File: config.mk
export PLATFORM = ihp-sg13g2
export DESIGN_NAME = icache_op_sched
export DESIGN_NICKNAME = d
export VERILOG_FILES = /design/src/rtl/icache_op_sched.sv
export SDC_FILE = /design/constraint.sdc
export NUM_CORES = 1
export LEC_CHECK = 0
export BUFFER_PORTS_ARGS = -buffer_cell sg13g2_buf_2
export CAP_MARGIN = 40
export CELL_PAD_IN_SITES_DETAIL_PLACEMENT = 0
export CELL_PAD_IN_SITES_GLOBAL_PLACEMENT = 1
export CORE_ASPECT_RATIO = 0.6
export CORE_MARGIN = 24
export CORE_UTILIZATION = 24
export DETAILED_ROUTE_END_ITERATION = 16
export GPL_TIMING_DRIVEN = 1
export PLACE_DENSITY = 0.88
export SLEW_MARGIN = 20
export SYNTH_ARGS = -nofsm -noshare
export SYNTH_HDL_FRONTEND = slang
export SYNTH_SLANG_ARGS = --single-unit
File: constraint.sdc
create_clock -name clk -period 1.8 [get_ports clk]
set_input_delay 0.18 -clock clk [delete_from_list [all_inputs] [get_ports clk]]
set_output_delay 0.18 -clock clk [all_outputs]
set_load 0.01 [all_outputs]
File: src/rtl/icache_op_sched.sv
// Instruction-cache request port scheduler: fetch pass-through, CACOP sequencing
// and full-cache IDXINV walk for IBAR/init, arbitrated CACOP > IBAR > fetch.
module icache_op_sched #(
  parameter int unsigned SET_NUM = 64,
  parameter int unsigned OFF_W   = 6
) (
  input  logic        clk,
  input  logic        rst,
  input  logic        fetch_req,
  input  logic [11:0] fetch_idx,
  input  logic [31:0] fetch_pa,
  input  logic        fetch_is_cached,
  output logic        fetch_stall,
  input  logic        cacop_req,
  input  logic [2:0]  cacop_op,
  input  logic [11:0] cacop_idx,
  input  logic [31:0] cacop_pa,
  output logic        cacop_ready,
  output logic        cacop_done,
  input  logic        ibar_req,
  output logic        ibar_ready,
  output logic        ibar_done,
  output logic [2:0]  icache_op,
  output logic [11:0] icache_idx,
  output logic [31:0] icache_pa,
  output logic        icache_is_cached,
  input  logic        icache_busy
);

  localparam int unsigned CNT_W = $clog2(SET_NUM);

  localparam logic [2:0] IC_NOP    = 3'd0;
  localparam logic [2:0] IC_R      = 3'd1;
  localparam logic [2:0] IC_IDXINV = 3'd3;

  localparam logic [CNT_W-1:0] CNT_LAST = CNT_W'(SET_NUM - 1);

  typedef enum logic [1:0] {IDLE, CWAIT, WALK, WWAIT} state_t;

  state_t           state, state_nxt;
  logic [CNT_W-1:0] cnt, cnt_nxt;
  logic [11:0]      walk_idx;

  // Set index placed above the line offset; upper index bits stay zero.
  assign walk_idx = 12'(cnt) << OFF_W;

  always_ff @(posedge clk) begin
    if (rst) begin
      state <= IDLE;
      cnt   <= '0;
    end else begin
      state <= state_nxt;
      cnt   <= cnt_nxt;
    end
  end

  always_comb begin
    state_nxt        = state;
    cnt_nxt          = cnt;
    fetch_stall      = 1'b0;
    cacop_ready      = 1'b0;
    cacop_done       = 1'b0;
    ibar_ready       = 1'b0;
    ibar_done        = 1'b0;
    icache_op        = IC_NOP;
    icache_idx       = '0;
    icache_pa        = '0;
    icache_is_cached = 1'b0;

    unique case (state)
      IDLE: begin
        if (cacop_req) begin
          fetch_stall = 1'b1;
          if (!icache_busy) begin
            icache_op        = cacop_op;
            icache_idx       = cacop_idx;
            icache_pa        = cacop_pa;
            icache_is_cached = 1'b1;
            cacop_ready      = 1'b1;
            state_nxt        = CWAIT;
          end
        end else if (ibar_req) begin
          // Acceptance cycle issues nothing; the first IDXINV goes out next cycle.
          fetch_stall = 1'b1;
          if (!icache_busy) begin
            ibar_ready = 1'b1;
            cnt_nxt    = '0;
            state_nxt  = WALK;
          end
        end else begin
          icache_op        = fetch_req ? IC_R : IC_NOP;
          icache_idx       = fetch_idx;
          icache_pa        = fetch_pa;
          icache_is_cached = fetch_is_cached;
        end
      end
      CWAIT: begin
        fetch_stall = 1'b1;
        if (!icache_busy) begin
          cacop_done = 1'b1;
          state_nxt  = IDLE;
        end
      end
      WALK: begin
        fetch_stall = 1'b1;
        if (!icache_busy) begin
          icache_op        = IC_IDXINV;
          icache_idx       = walk_idx;
          icache_is_cached = 1'b1;
          if (cnt == CNT_LAST) state_nxt = WWAIT;
          else                 cnt_nxt   = cnt + CNT_W'(1);
        end
      end
      WWAIT: begin
        fetch_stall = 1'b1;
        if (!icache_busy) begin
          ibar_done = 1'b1;
          state_nxt = IDLE;
        end
      end
      default: state_nxt = IDLE;
    endcase
  end

endmodule

Word-level counts from Yosys, hierarchy flattened
Cells that the tools add are included.
Operators by class
  add/subtract/negate cells: 1
  equal/unequal tests: 12
  mux-type cells: 43
  reduce and logical (&&, ||, !) cells: 6
Operator list (number)
  $mux W32: 4
  $mux W12: 4
  $mux W6: 5
  $pmux W12 S2: 1
  $mux W2: 8
  $mux W1: 14
  $ne A2 B2 Y1 const B: 7
  $pmux W6 S2: 1
  $add A6 B1 Y6 const B: 1
  $eq A6 B6 Y1 const B: 1
  $mux W3: 2
  $pmux W2 S3: 1
  $pmux W3 S2: 1
  $reduce_and A6 Y1: 1
  $reduce_and A5 Y1: 1
  $eq A2 B2 Y1 const B: 2
  $pmux W1 S2: 2
  $ne A3 B3 Y1 const B: 1
  $reduce_or A3 Y1: 1
  $eq A2 B1 Y1 const B: 1
  $logic_not A2 Y1: 1
  $reduce_bool A2 Y1: 1
  $reduce_or A2 Y1: 1
Word-level totals
  register bits: 8
  input port bits: 98
  output and inout bits: 53
  logic and storage cells: 64

Logic depth before layout (Yosys ltp)
Gate-level depths: netlist of the first run.
  depth after elaboration: 4
  mapped depth: 7
  mapped depth without buffers: 4

Worst setup path before layout of the first run
OpenSTA, ideal clock, no wires.
  kind: register -> output
  from: register state[0]
  to: output icache_op[1]
  arrival time: 0.788 ns
  required time: 1.620 ns
  path slack: 0.832 ns
  stages on the path, launching flop included: 7
  path buffers: 3
  path through: dfrbpq_1 -> nor3_2 -> and2_1 -> buf_2 -> buf_8 -> buf_8 -> a21o_1
Between the ends
  word-level cells in the longest chain between the ends: 2
  elaborated cells on any way between the ends: 3
  those cells by class: eq/ne: 1; mux: 1; reduce/logical: 1
Ends and longest elaborated chain
  start: declaration: RTL line 40  | state_t state, state_nxt;
  start signal: assignment: RTL line 52  | state <= state_nxt;
  $eq A2 B2 Y1 / $logic_not A2 Y1 (equally long branches): RTL line 70  | unique case (state)
  $pmux W3 S2 (*): RTL line 70
  end: declaration: RTL line 23  | output logic [2:0] icache_op,
Every way passes the cells marked *; elsewhere a longest branch is shown, timed or not.

Worst setup path in the final report of the first run
  from: register state[0]
  to: output icache_idx[2]
Between the ends
  word-level cells in the longest chain between the ends: 2
  elaborated cells on any way between the ends: 3
  those cells by class: eq/ne: 1; mux: 1; reduce/logical: 1
Ends and longest elaborated chain
  $eq A2 B2 Y1 / $logic_not A2 Y1 (equally long branches): RTL line 70
  $pmux W12 S2 (*): RTL line 70
  end: declaration: RTL line 24  | output logic [11:0] icache_idx,
Marked as above.

==> flow_summary.yaml, run 1 <==
run_status:
  run_status: "finished, final reports clean"
die:
  core_area_um2: 7370
  starting_density_of_the_core: 0.259
  dieHeight_um: 117
  std_cell_rows: 17
  dieArea_um2: 19100
  pin_count: 151
  well_tap_count: 0
  die_w_um: 163
cells_and_area:
  final-seq-area_um2: 392
  antenna_diode_count: 0
  drive_above_1_share: 0.473
  layout-area-overhead-vs-synth_pct: 73.6
  design.final.nets: 436
  num-fill-cells: 499
  multiInputGateArea_um2: 1080
clocking:
  post-cts-setup-buffer-count: 0
  clock_tree.htree_level_count: 1
  clock_tree.root_cell: "buf_4"
  clkLatencyLatePin_ns: 0.16
  postCtsResizedCells: 0
  cts_buffers: 3
  cts_sinks: 8
  cts.clk_slew.worst_paths_ns: 0.03
  cts_tree: "done"
  cts_hold_buf: 0
  clock_path_buffers: 2
yosys:
  seq_area_frac_synth: 0.205
  ys_types: 26
  ys_ff_latch: 8
  ys_top_cells_by_area: "a22oi_1, dfrbpq_1, inv_1, buf_8, nand2_1"
  ys_dominant_reg_cell: "dfrbpq_1"
  yosys_warnings: 1
  synth.avg_cell_area_um2: 11.2
  postSynthCellCount: 170
  yosys.area.top_type_share: 0.256
  synth_largest_area_cell: "a22oi_1"
  synthesis.area_um2: 1910
place:
  post_detailed_placement_half_perimeter_wirelength_um: 8780
  gp_routability_congestion: 0.663
  port_buffers: 150
power:
  vdd.ir_drop.worst_mv: 2.05
  clockPowerShare: 0.164
  p_total_uw: 604
  p_sw_uw: 167
  power_density_nw_per_um2: 182
  internal_power_uw: 436
  power.share.sequential: 0.408
  comb_power_share: 0.428
  leakagePower_nw: 267
  net_switching_share_of_the_total_power: 0.277
timing:
  drv_fanout: 0
  drv_slew: 0
  finClkSkew_ns: 0.000975
  timing.max_slew.rel_slack: 0.849
  timing_hold_violations_final: 0
  timing.final.crit_period_ns: 1.53
  setup_total_negative_slack_ns: 0
  worst_pin_slew_ns: 0.378
  timing.final.crit_share: 0.849
  max_freq_ghz: 0.654
  setup_viol_count_final: 0
  unrepaired_setup_endpoints_after_global_routing: "no"
worst_setup_path:
  crit_fanout: 8
  crit_required_ns: 1.62
  timing.critical_path.arrival_ns: 1.35
  type_of_the_worst_setup_path: "flop to output pin"
  crit_path_start_kind: "flop"
  reg2reg_depth: 4
  setup.worst_path.end_class: "output pin"
grt:
  track_usage: 0.0647
  antenna_violations_before_repair: 0
  overflow: 0
  grt_pass1_wl_um: 13700
  grt_max_degree: 9
  vias_in_the_first_global_route: 1779
drt:
  via_count: 1766
  drt_pass1_iterations: 4
  ant_nets: 0
  drcViolationCount: 0
  totalWireLength_um: 9750
  vias_per_cell: 5.26
  routed_wl_per_cell_um: 29.0
  detailedRoute.firstIterationViolations: 57
hold_path:
  hold_path.class: "primary input to flop"
  timing.hold.worst_path_depth: 2
run:
  cap_violations: 0
-- cell type report --
cell class	count	share of cell area
timing repair buffer	168	0.451
multi-input combinational	103	0.324
sequential	8	0.118
inverter	46	0.0755
tie	8	0.0175
clock buffer	3	0.0131
-- through the flow --
step	hold WS (ns)	instance area [µm²]	setup WS, ns	cells	utilization
final	0.169	3320	0.272	336	0.450
after global routing	0.174	3320	0.101	336	0.450
after CTS	0.169	3320	0.254	336	0.450
after detailed placement	0.326	3270	0.442	333	0.444
after global placement	0.303	3270	0.494	333	0.444
after floorplan	0.236	1960	0.832	177	-
-- layout by cell type, fill, tap and decap left out --
cell type and n:
nand4_1 1, nor3_1 4, buf_1 15, nand3_1 4, inv_1 46, nor3_2 1, buf_2 153, a221oi_1 4
nor2_1 2, a22oi_1 45, buf_4 3, and2_1 5, and3_1 2, tiehi 8, nand2b_1 2, a21oi_2 1
a21oi_1 6, or2_1 1, nor4_1 1, nor2b_1 2, nand2_1 14, a21o_1 4, dfrbpq_1 8, nor4_2 1
and4_1 3
-- flip-flops by register name, indices dropped and copies added (netlist names) --
register and count:
cnt 6, state 2
-- path summary, 6_finish.rpt --
path                            slack [ns]  startpoint            end
worst min register to register        0.33      cnt[2]         cnt[2]
worst max register to register        0.80    state[0]         cnt[4]
worst min-delay path                  0.17         rst       state[0]
worst max-delay path                  0.27    state[0]  icache_idx[2]
-- routing by layer --
| metal | track usage | up-vias | wire [µm] |
|---|---|---|---|
| Metal4 | 0 | 0 | 131 |
| Metal3 | 0.115 | 22 | 4970 |
| Metal5 | 0 | - | 0 |
| Metal1 | - | 922 | - |
| Metal2 | 0.146 | 822 | 4650 |
-- synth_stat cells, types with 3 or more instances --
cell type and count:
dfrbpq_1 8, buf_8 5, nand3_1 4, a21oi_1 6, and4_1 3, a22oi_1 45, buf_2 5, inv_1 46
a221oi_1 4, nand2_1 14, and2_1 5, nor3_1 4, a21o_1 4
-- worst max-delay path: stages, from the launching register on --
cell,delay (ns)
dfrbpq_1,0.25
nor3_2,0.14
and2_1,0.20
buf_1,0.17
buf_1,0.19
a22oi_1,0.10
inv_1,0.05
buf_2,0.09
-- logic make-up (layout without fill, tap and decap cells) --
family | after synthesis | in the layout | synth area share
AO/OA/AOI/OAI | 60 | 60 | 0.349
buffers and inverters | 58 | 217 | 0.228
AND/OR/NAND/NOR | 43 | 43 | 0.214
flip-flops | 8 | 8 | 0.205
other | 1 | 8 | 0.00380
-- power groups by stage --
stage	sequential [mW]	combinational, mW	clock (mW)
after global routing	0.247	0.284	0.108
after global placement	0.249	0.255	0
after CTS	0.246	0.259	0.102
after detailed placement	0.249	0.258	0
final	0.247	0.258	0.0988
after floorplan	0.248	0.112	0
Power figures use the tool's default switching activity.
==> run 2: changes to the inputs <==
- CORE_UTILIZATION: 24 -> 20
- PLACE_DENSITY: 0.88 -> 0.78
- clock period: 1.8 -> 1.4 ns (I/O delays scaled with it)
==> run 2 against run 1 <==
  * Core utilization is 7.7 points lower
  * Critical path depth stayed put
  * Combinational power grew 32%
  * Clock power grew 35%
  * Worst hold slack got worse by 0.045 ns
  * Sequential cell count did not move
  * Sequential share of layout area down 0.18 points
==> flow_summary.yaml, run 2 (synthesized netlist as in run 1, its figures left out) <==
place:
  port_buffers: 150
  post-place-ws_ns: 0.219
  place.detailed.instances: 335
  post_detailed_placement_half_perimeter_wirelength_um: 8780
  dpl_cell_area_um2: 3300
  gp_routability_congestion: 0.634
clocking:
  cts_sinks: 8
  cts.clk_slew.worst_paths_ns: 0.03
  clock_path_buffers: 2
  clock_tree.root_cell: "buf_4"
  clock_tree.htree_level_count: 1
  cts_tree: "done"
  cts_buffers: 3
  clkLatencyLatePin_ns: 0.16
drt:
  detailedRoute.firstIterationViolations: 76
  totalWireLength_um: 9640
  routed_wl_per_cell_um: 28.3
  via_count: 1667
  vias_per_cell: 4.90
  drt_pass1_iterations: 4
  ant_nets: 0
  drcViolationCount: 0
cells_and_area:
  multiInputGateArea_um2: 1080
  antenna_diode_count: 0
  biggestRegsByFlops: "cnt (6), state (2)"
  final-seq-area_um2: 392
  drive_above_1_share: 0.479
  design.final.nets: 440
  commonest_cells_after_routing_fill_and_taps_aside: "buf_2, inv_1, a22oi_1"
  num-fill-cells: 615
  layout-area-overhead-vs-synth_pct: 76.3
  post-route-cell-area_um2: 3370
  finish.cell_count_without_fillers: 340
  layout.cells.most_common: "buf_2"
  largest_register_ff_count: 6
  top_register: "cnt"
worst_setup_path:
  crit_fanout: 7
  critical_path.most_common_cell: "buf_1"
  reg2reg_depth: 4
  setup.reg_to_reg.worst_slack_ns: 0.43
  cp_cell_sequence: "nor3_2 > and2_2 > buf_1 > buf_1 > a22oi_1 > inv_1 > buf_2"
  rr_startpoint: "state[0]"
  timing.critical_path.arrival_ns: 1.14
  setup.worst_path.end_class: "output pin"
  crit_path_start_kind: "flop"
  worst-path-buf-inv: 4
  timing.critical_path.slowest_stage_cell: "dfrbpq_1"
  crit_required_ns: 1.26
  type_of_the_worst_setup_path: "flop to output pin"
  worst_r2r_endpoint: "cnt[4]"
  kind_of_cell_with_the_highest_combined_delay_on_the_critical_path: "buffers and inverters"
  crit_path_depth: 7
  cpPeakStageDelay_ns: 0.23
die:
  pin_count: 151
  dieArea_um2: 21500
  std_cell_rows: 19
  die_w_um: 174
  well_tap_count: 0
  starting_density_of_the_core: 0.212
  dieHeight_um: 124
  core_area_um2: 9030
power:
  leakagePower_nw: 370
  vdd.ir_drop.worst_mv: 2.04
  p_total_uw: 789
  power_density_nw_per_um2: 234
timing:
  finClkSkew_ns: 0.00391
  hold_slack_ns: 0.124
  timing.max_slew.rel_slack: 0.914
  timing_hold_violations_final: 0
  timing.final.crit_share: 0.917
  worst_slack_ns: 0.117
  setup_viol_count_final: 0
  drv_slew: 0
  worst_pin_slew_ns: 0.215
  timing.final.crit_period_ns: 1.28
  drv_fanout: 0
  max_freq_ghz: 0.779
hold_path:
  hold_path_end: "state[0]"
  hp-start: "rst"
  timing.hold.worst_path_depth: 2
  hold_path.class: "primary input to flop"
grt:
  grt_max_degree: 9
  track_usage: 0.0561
  overflow: 0
  grt_pass1_wl_um: 13300
  antenna_violations_before_repair: 0
  vias_in_the_first_global_route: 1720
run_status:
  run_status: "finished, final reports clean"
run:
  cap_violations: 0
[run 2: how the worst max path moves through the flow]
stage,from,endpoint,slack (ns)
2_1_floorplan,state[0],icache_op[1],0.47
3_3_place_gp,state[0],icache_idx[8],0.25
3_5_place_dp,state[0],icache_pa[6],0.22
4_1_cts,state[0],icache_pa[6],0.03
5_1_grt,state[0],icache_pa[17],-0.003
6_report,state[0],icache_idx[1],0.12
[run 2: final cells by class]
cell class	count	share of cell area
Timing Repair Buffer	172	0.459
Multi-Input combinational cell	103	0.320
Sequential cell	8	0.116
Inverter	46	0.0744
Tie cell	8	0.0172
Clock buffer	3	0.0129
[run 2: repair_timing]
| action | CTS | global route |
|---|---|---|
| hold buffers | 0 | 0 |
| setup buffers | 0 | 2 |
| setup endpoints to repair | 0 | 27 |
| gates resized for setup | 0 | 5 |
[run 2: routing by layer]
metal | global-route usage | wire, µm
Metal2 | 0.117 | 4540
Metal3 | 0.108 | 5070
Metal4 | 0 | 28
Metal5 | 0 | 0
[run 2: power breakdown]
group	total (mW)	switching, mW	internal (mW)
combinational	0.340	0.164	0.175
sequential	0.316	0.00335	0.313
clock	0.133	0.0545	0.0784
[run 2: worst reg2reg max path: stages, from the launching register on]
cell,delay (ns)
dfrbpq_1,0.23
or2_1,0.17
a21oi_2,0.17
nand3_1,0.11
a221oi_1,0.15
[run 2: through the flow]
stage / utilization / TNS, ns
after floorplan: - / 0
after global placement: 0.365 / 0
after detailed placement: 0.365 / 0
after CTS: 0.370 / 0
after global routing: 0.373 / -0.00434
final: 0.373 / 0
==> run 3: changes to the inputs <==
- CORE_ASPECT_RATIO: 0.6 -> default
- CORE_UTILIZATION: 20 -> 24
- PLACE_DENSITY: 0.78 -> 0.88
- clock period: 1.4 -> 1.5 ns (I/O delays scaled with it)
==> run 3 against run 2 <==
  * Clock skew fell by 0.0036 ns
  * Die area fell by 13%
  * Critical path type unchanged
  * Clock power fell by 9.8%
  * Combinational power fell by 7.4%
  * First-iteration DRC count rose by 67%
  * Routed wire length fell by 4.0%
  * Global-route usage rose by 0.73 points
  * Sequential cell count did not move
  * Critical path depth did not move
  * Clock-buffer cell count did not move
  * Final cell count fell by 1.2%
  * Core utilization rose by 8.2 points
==> flow_summary.yaml, run 3 (synthesized netlist as in run 1, its figures left out) <==
run_status:
  run_status: "finished, final reports clean"
cells_and_area:
  commonest_cells_after_routing_fill_and_taps_aside: "buf_2, inv_1, a22oi_1"
  final-seq-area_um2: 392
  drive_above_1_share: 0.482
  num-fill-cells: 494
  layout.cells.most_common: "buf_2"
  top_register: "cnt"
  design.final.nets: 436
  layout-area-overhead-vs-synth_pct: 75.7
  biggestRegsByFlops: "cnt (6), state (2)"
  antenna_diode_count: 0
  multiInputGateArea_um2: 1080
  largest_register_ff_count: 6
worst_setup_path:
  type_of_the_worst_setup_path: "flop to output pin"
  crit_path_start_kind: "flop"
  timing.critical_path.arrival_ns: 1.24
  setup.worst_path.end_class: "output pin"
  crit_required_ns: 1.35
  crit_fanout: 8
drt:
  drcViolationCount: 0
  detailedRoute.firstIterationViolations: 127
  drt_pass1_iterations: 4
  via_count: 1716
  routed_wl_per_cell_um: 27.5
  totalWireLength_um: 9250
  ant_nets: 0
  vias_per_cell: 5.11
grt:
  use_metal4: 0
  vias_in_the_first_global_route: 1711
  grt_pass1_wl_um: 13100
  track_usage: 0.0634
  antenna_violations_before_repair: 0
  grtUsagemetal2: 0.156
  overflow: 0
  grt_max_degree: 9
  most_used_routing_layer: "Metal2"
  grt_use_metal3: 0.103
power:
  power_density_nw_per_um2: 218
  p_total_uw: 731
  leakagePower_nw: 267
  vdd.ir_drop.worst_mv: 2.40
die:
  pin_count: 151
  dieArea_um2: 18800
  well_tap_count: 0
  die_w_um: 137
  starting_density_of_the_core: 0.259
  dieHeight_um: 137
  core_area_um2: 7380
  std_cell_rows: 22
timing:
  setup_total_negative_slack_ns: 0
  unrepaired_setup_endpoints_after_global_routing: "no"
  finClkSkew_ns: 0.000348
  timing.final.crit_period_ns: 1.39
  worst_slack_ns: 0.113
  timing.final.crit_share: 0.925
  hold_slack_ns: 0.136
  drv_slew: 0
  max_freq_ghz: 0.721
  drv_fanout: 0
  setup_viol_count_final: 0
  timing.max_slew.rel_slack: 0.916
  timing_hold_violations_final: 0
  worst_pin_slew_ns: 0.211
place:
  port_buffers: 150
  gp_routability_congestion: 0.613
  post-place-ws_ns: 0.287
  post_detailed_placement_half_perimeter_wirelength_um: 8460
clocking:
  cts_tree: "done"
  clock_tree.htree_level_count: 1
  cts_sinks: 8
  clkLatencyLatePin_ns: 0.16
  postCtsResizedCells: 0
  cts_buffers: 3
  cts.clk_slew.worst_paths_ns: 0.03
  clock_tree.root_cell: "buf_4"
  clock_path_buffers: 2
run:
  cap_violations: 0
hold_path:
  hold_path.class: "primary input to flop"
[run 3: changes by cell type in the layout (fill, tap and decap cells not counted)]
cell and change:
buf_8 +1, and2_2 -1, buf_4 +1, buf_2 -2, and2_1 +1, buf_1 -4
[run 3: path summary, 6_finish.rpt]
check | startpoint | to | slack [ns] | cells past startpoint
max | state[1] | icache_pa[23] | 0.11 | 7
min | rst | state[0] | 0.14 | 2
max reg2reg | state[0] | cnt[4] | 0.50 | 4
min reg2reg | cnt[2] | cnt[2] | 0.33 | 2
[run 3: report_power, final]
group / switching, mW / internal [mW]
combinational: 0.150 / 0.165
sequential: 0.00317 / 0.292
clock: 0.0470 / 0.0730
[run 3: worst max-delay path: stages, from the launching register on]
cell and delay [ns]:
dfrbpq_1 0.23, nor4_2 0.24, buf_8 0.14, buf_1 0.10, buf_2 0.14, a22oi_1 0.09, inv_1 0.05, buf_2 0.09
[run 3: layout make-up]
type,instances,area share
Clock buffer,3,0.0130
Inverter,46,0.0746
Multi-Input combinational cell,103,0.321
Sequential cell,8,0.117
Tie cell,8,0.0173
Timing Repair Buffer,168,0.458
[run 3: per-stage QoR]
step / std cells / instance area, µm² / utilization
floorplan: 177 / 1960 / -
global placement: 332 / 3310 / 0.448
detailed placement: 332 / 3310 / 0.448
CTS: 335 / 3350 / 0.454
global route: 336 / 3360 / 0.455
finish: 336 / 3360 / 0.455
[run 3: metal layers]
layer	vias up	wire length, µm
Metal4	0	115
Metal2	774	4970
Metal3	20	4170
Metal1	922	-
Metal5	-	0
[run 3: repair_timing]
item,CTS,global route
endpoints found under the setup margin,0,3
hold buffers,0,0
setup buffers,0,1
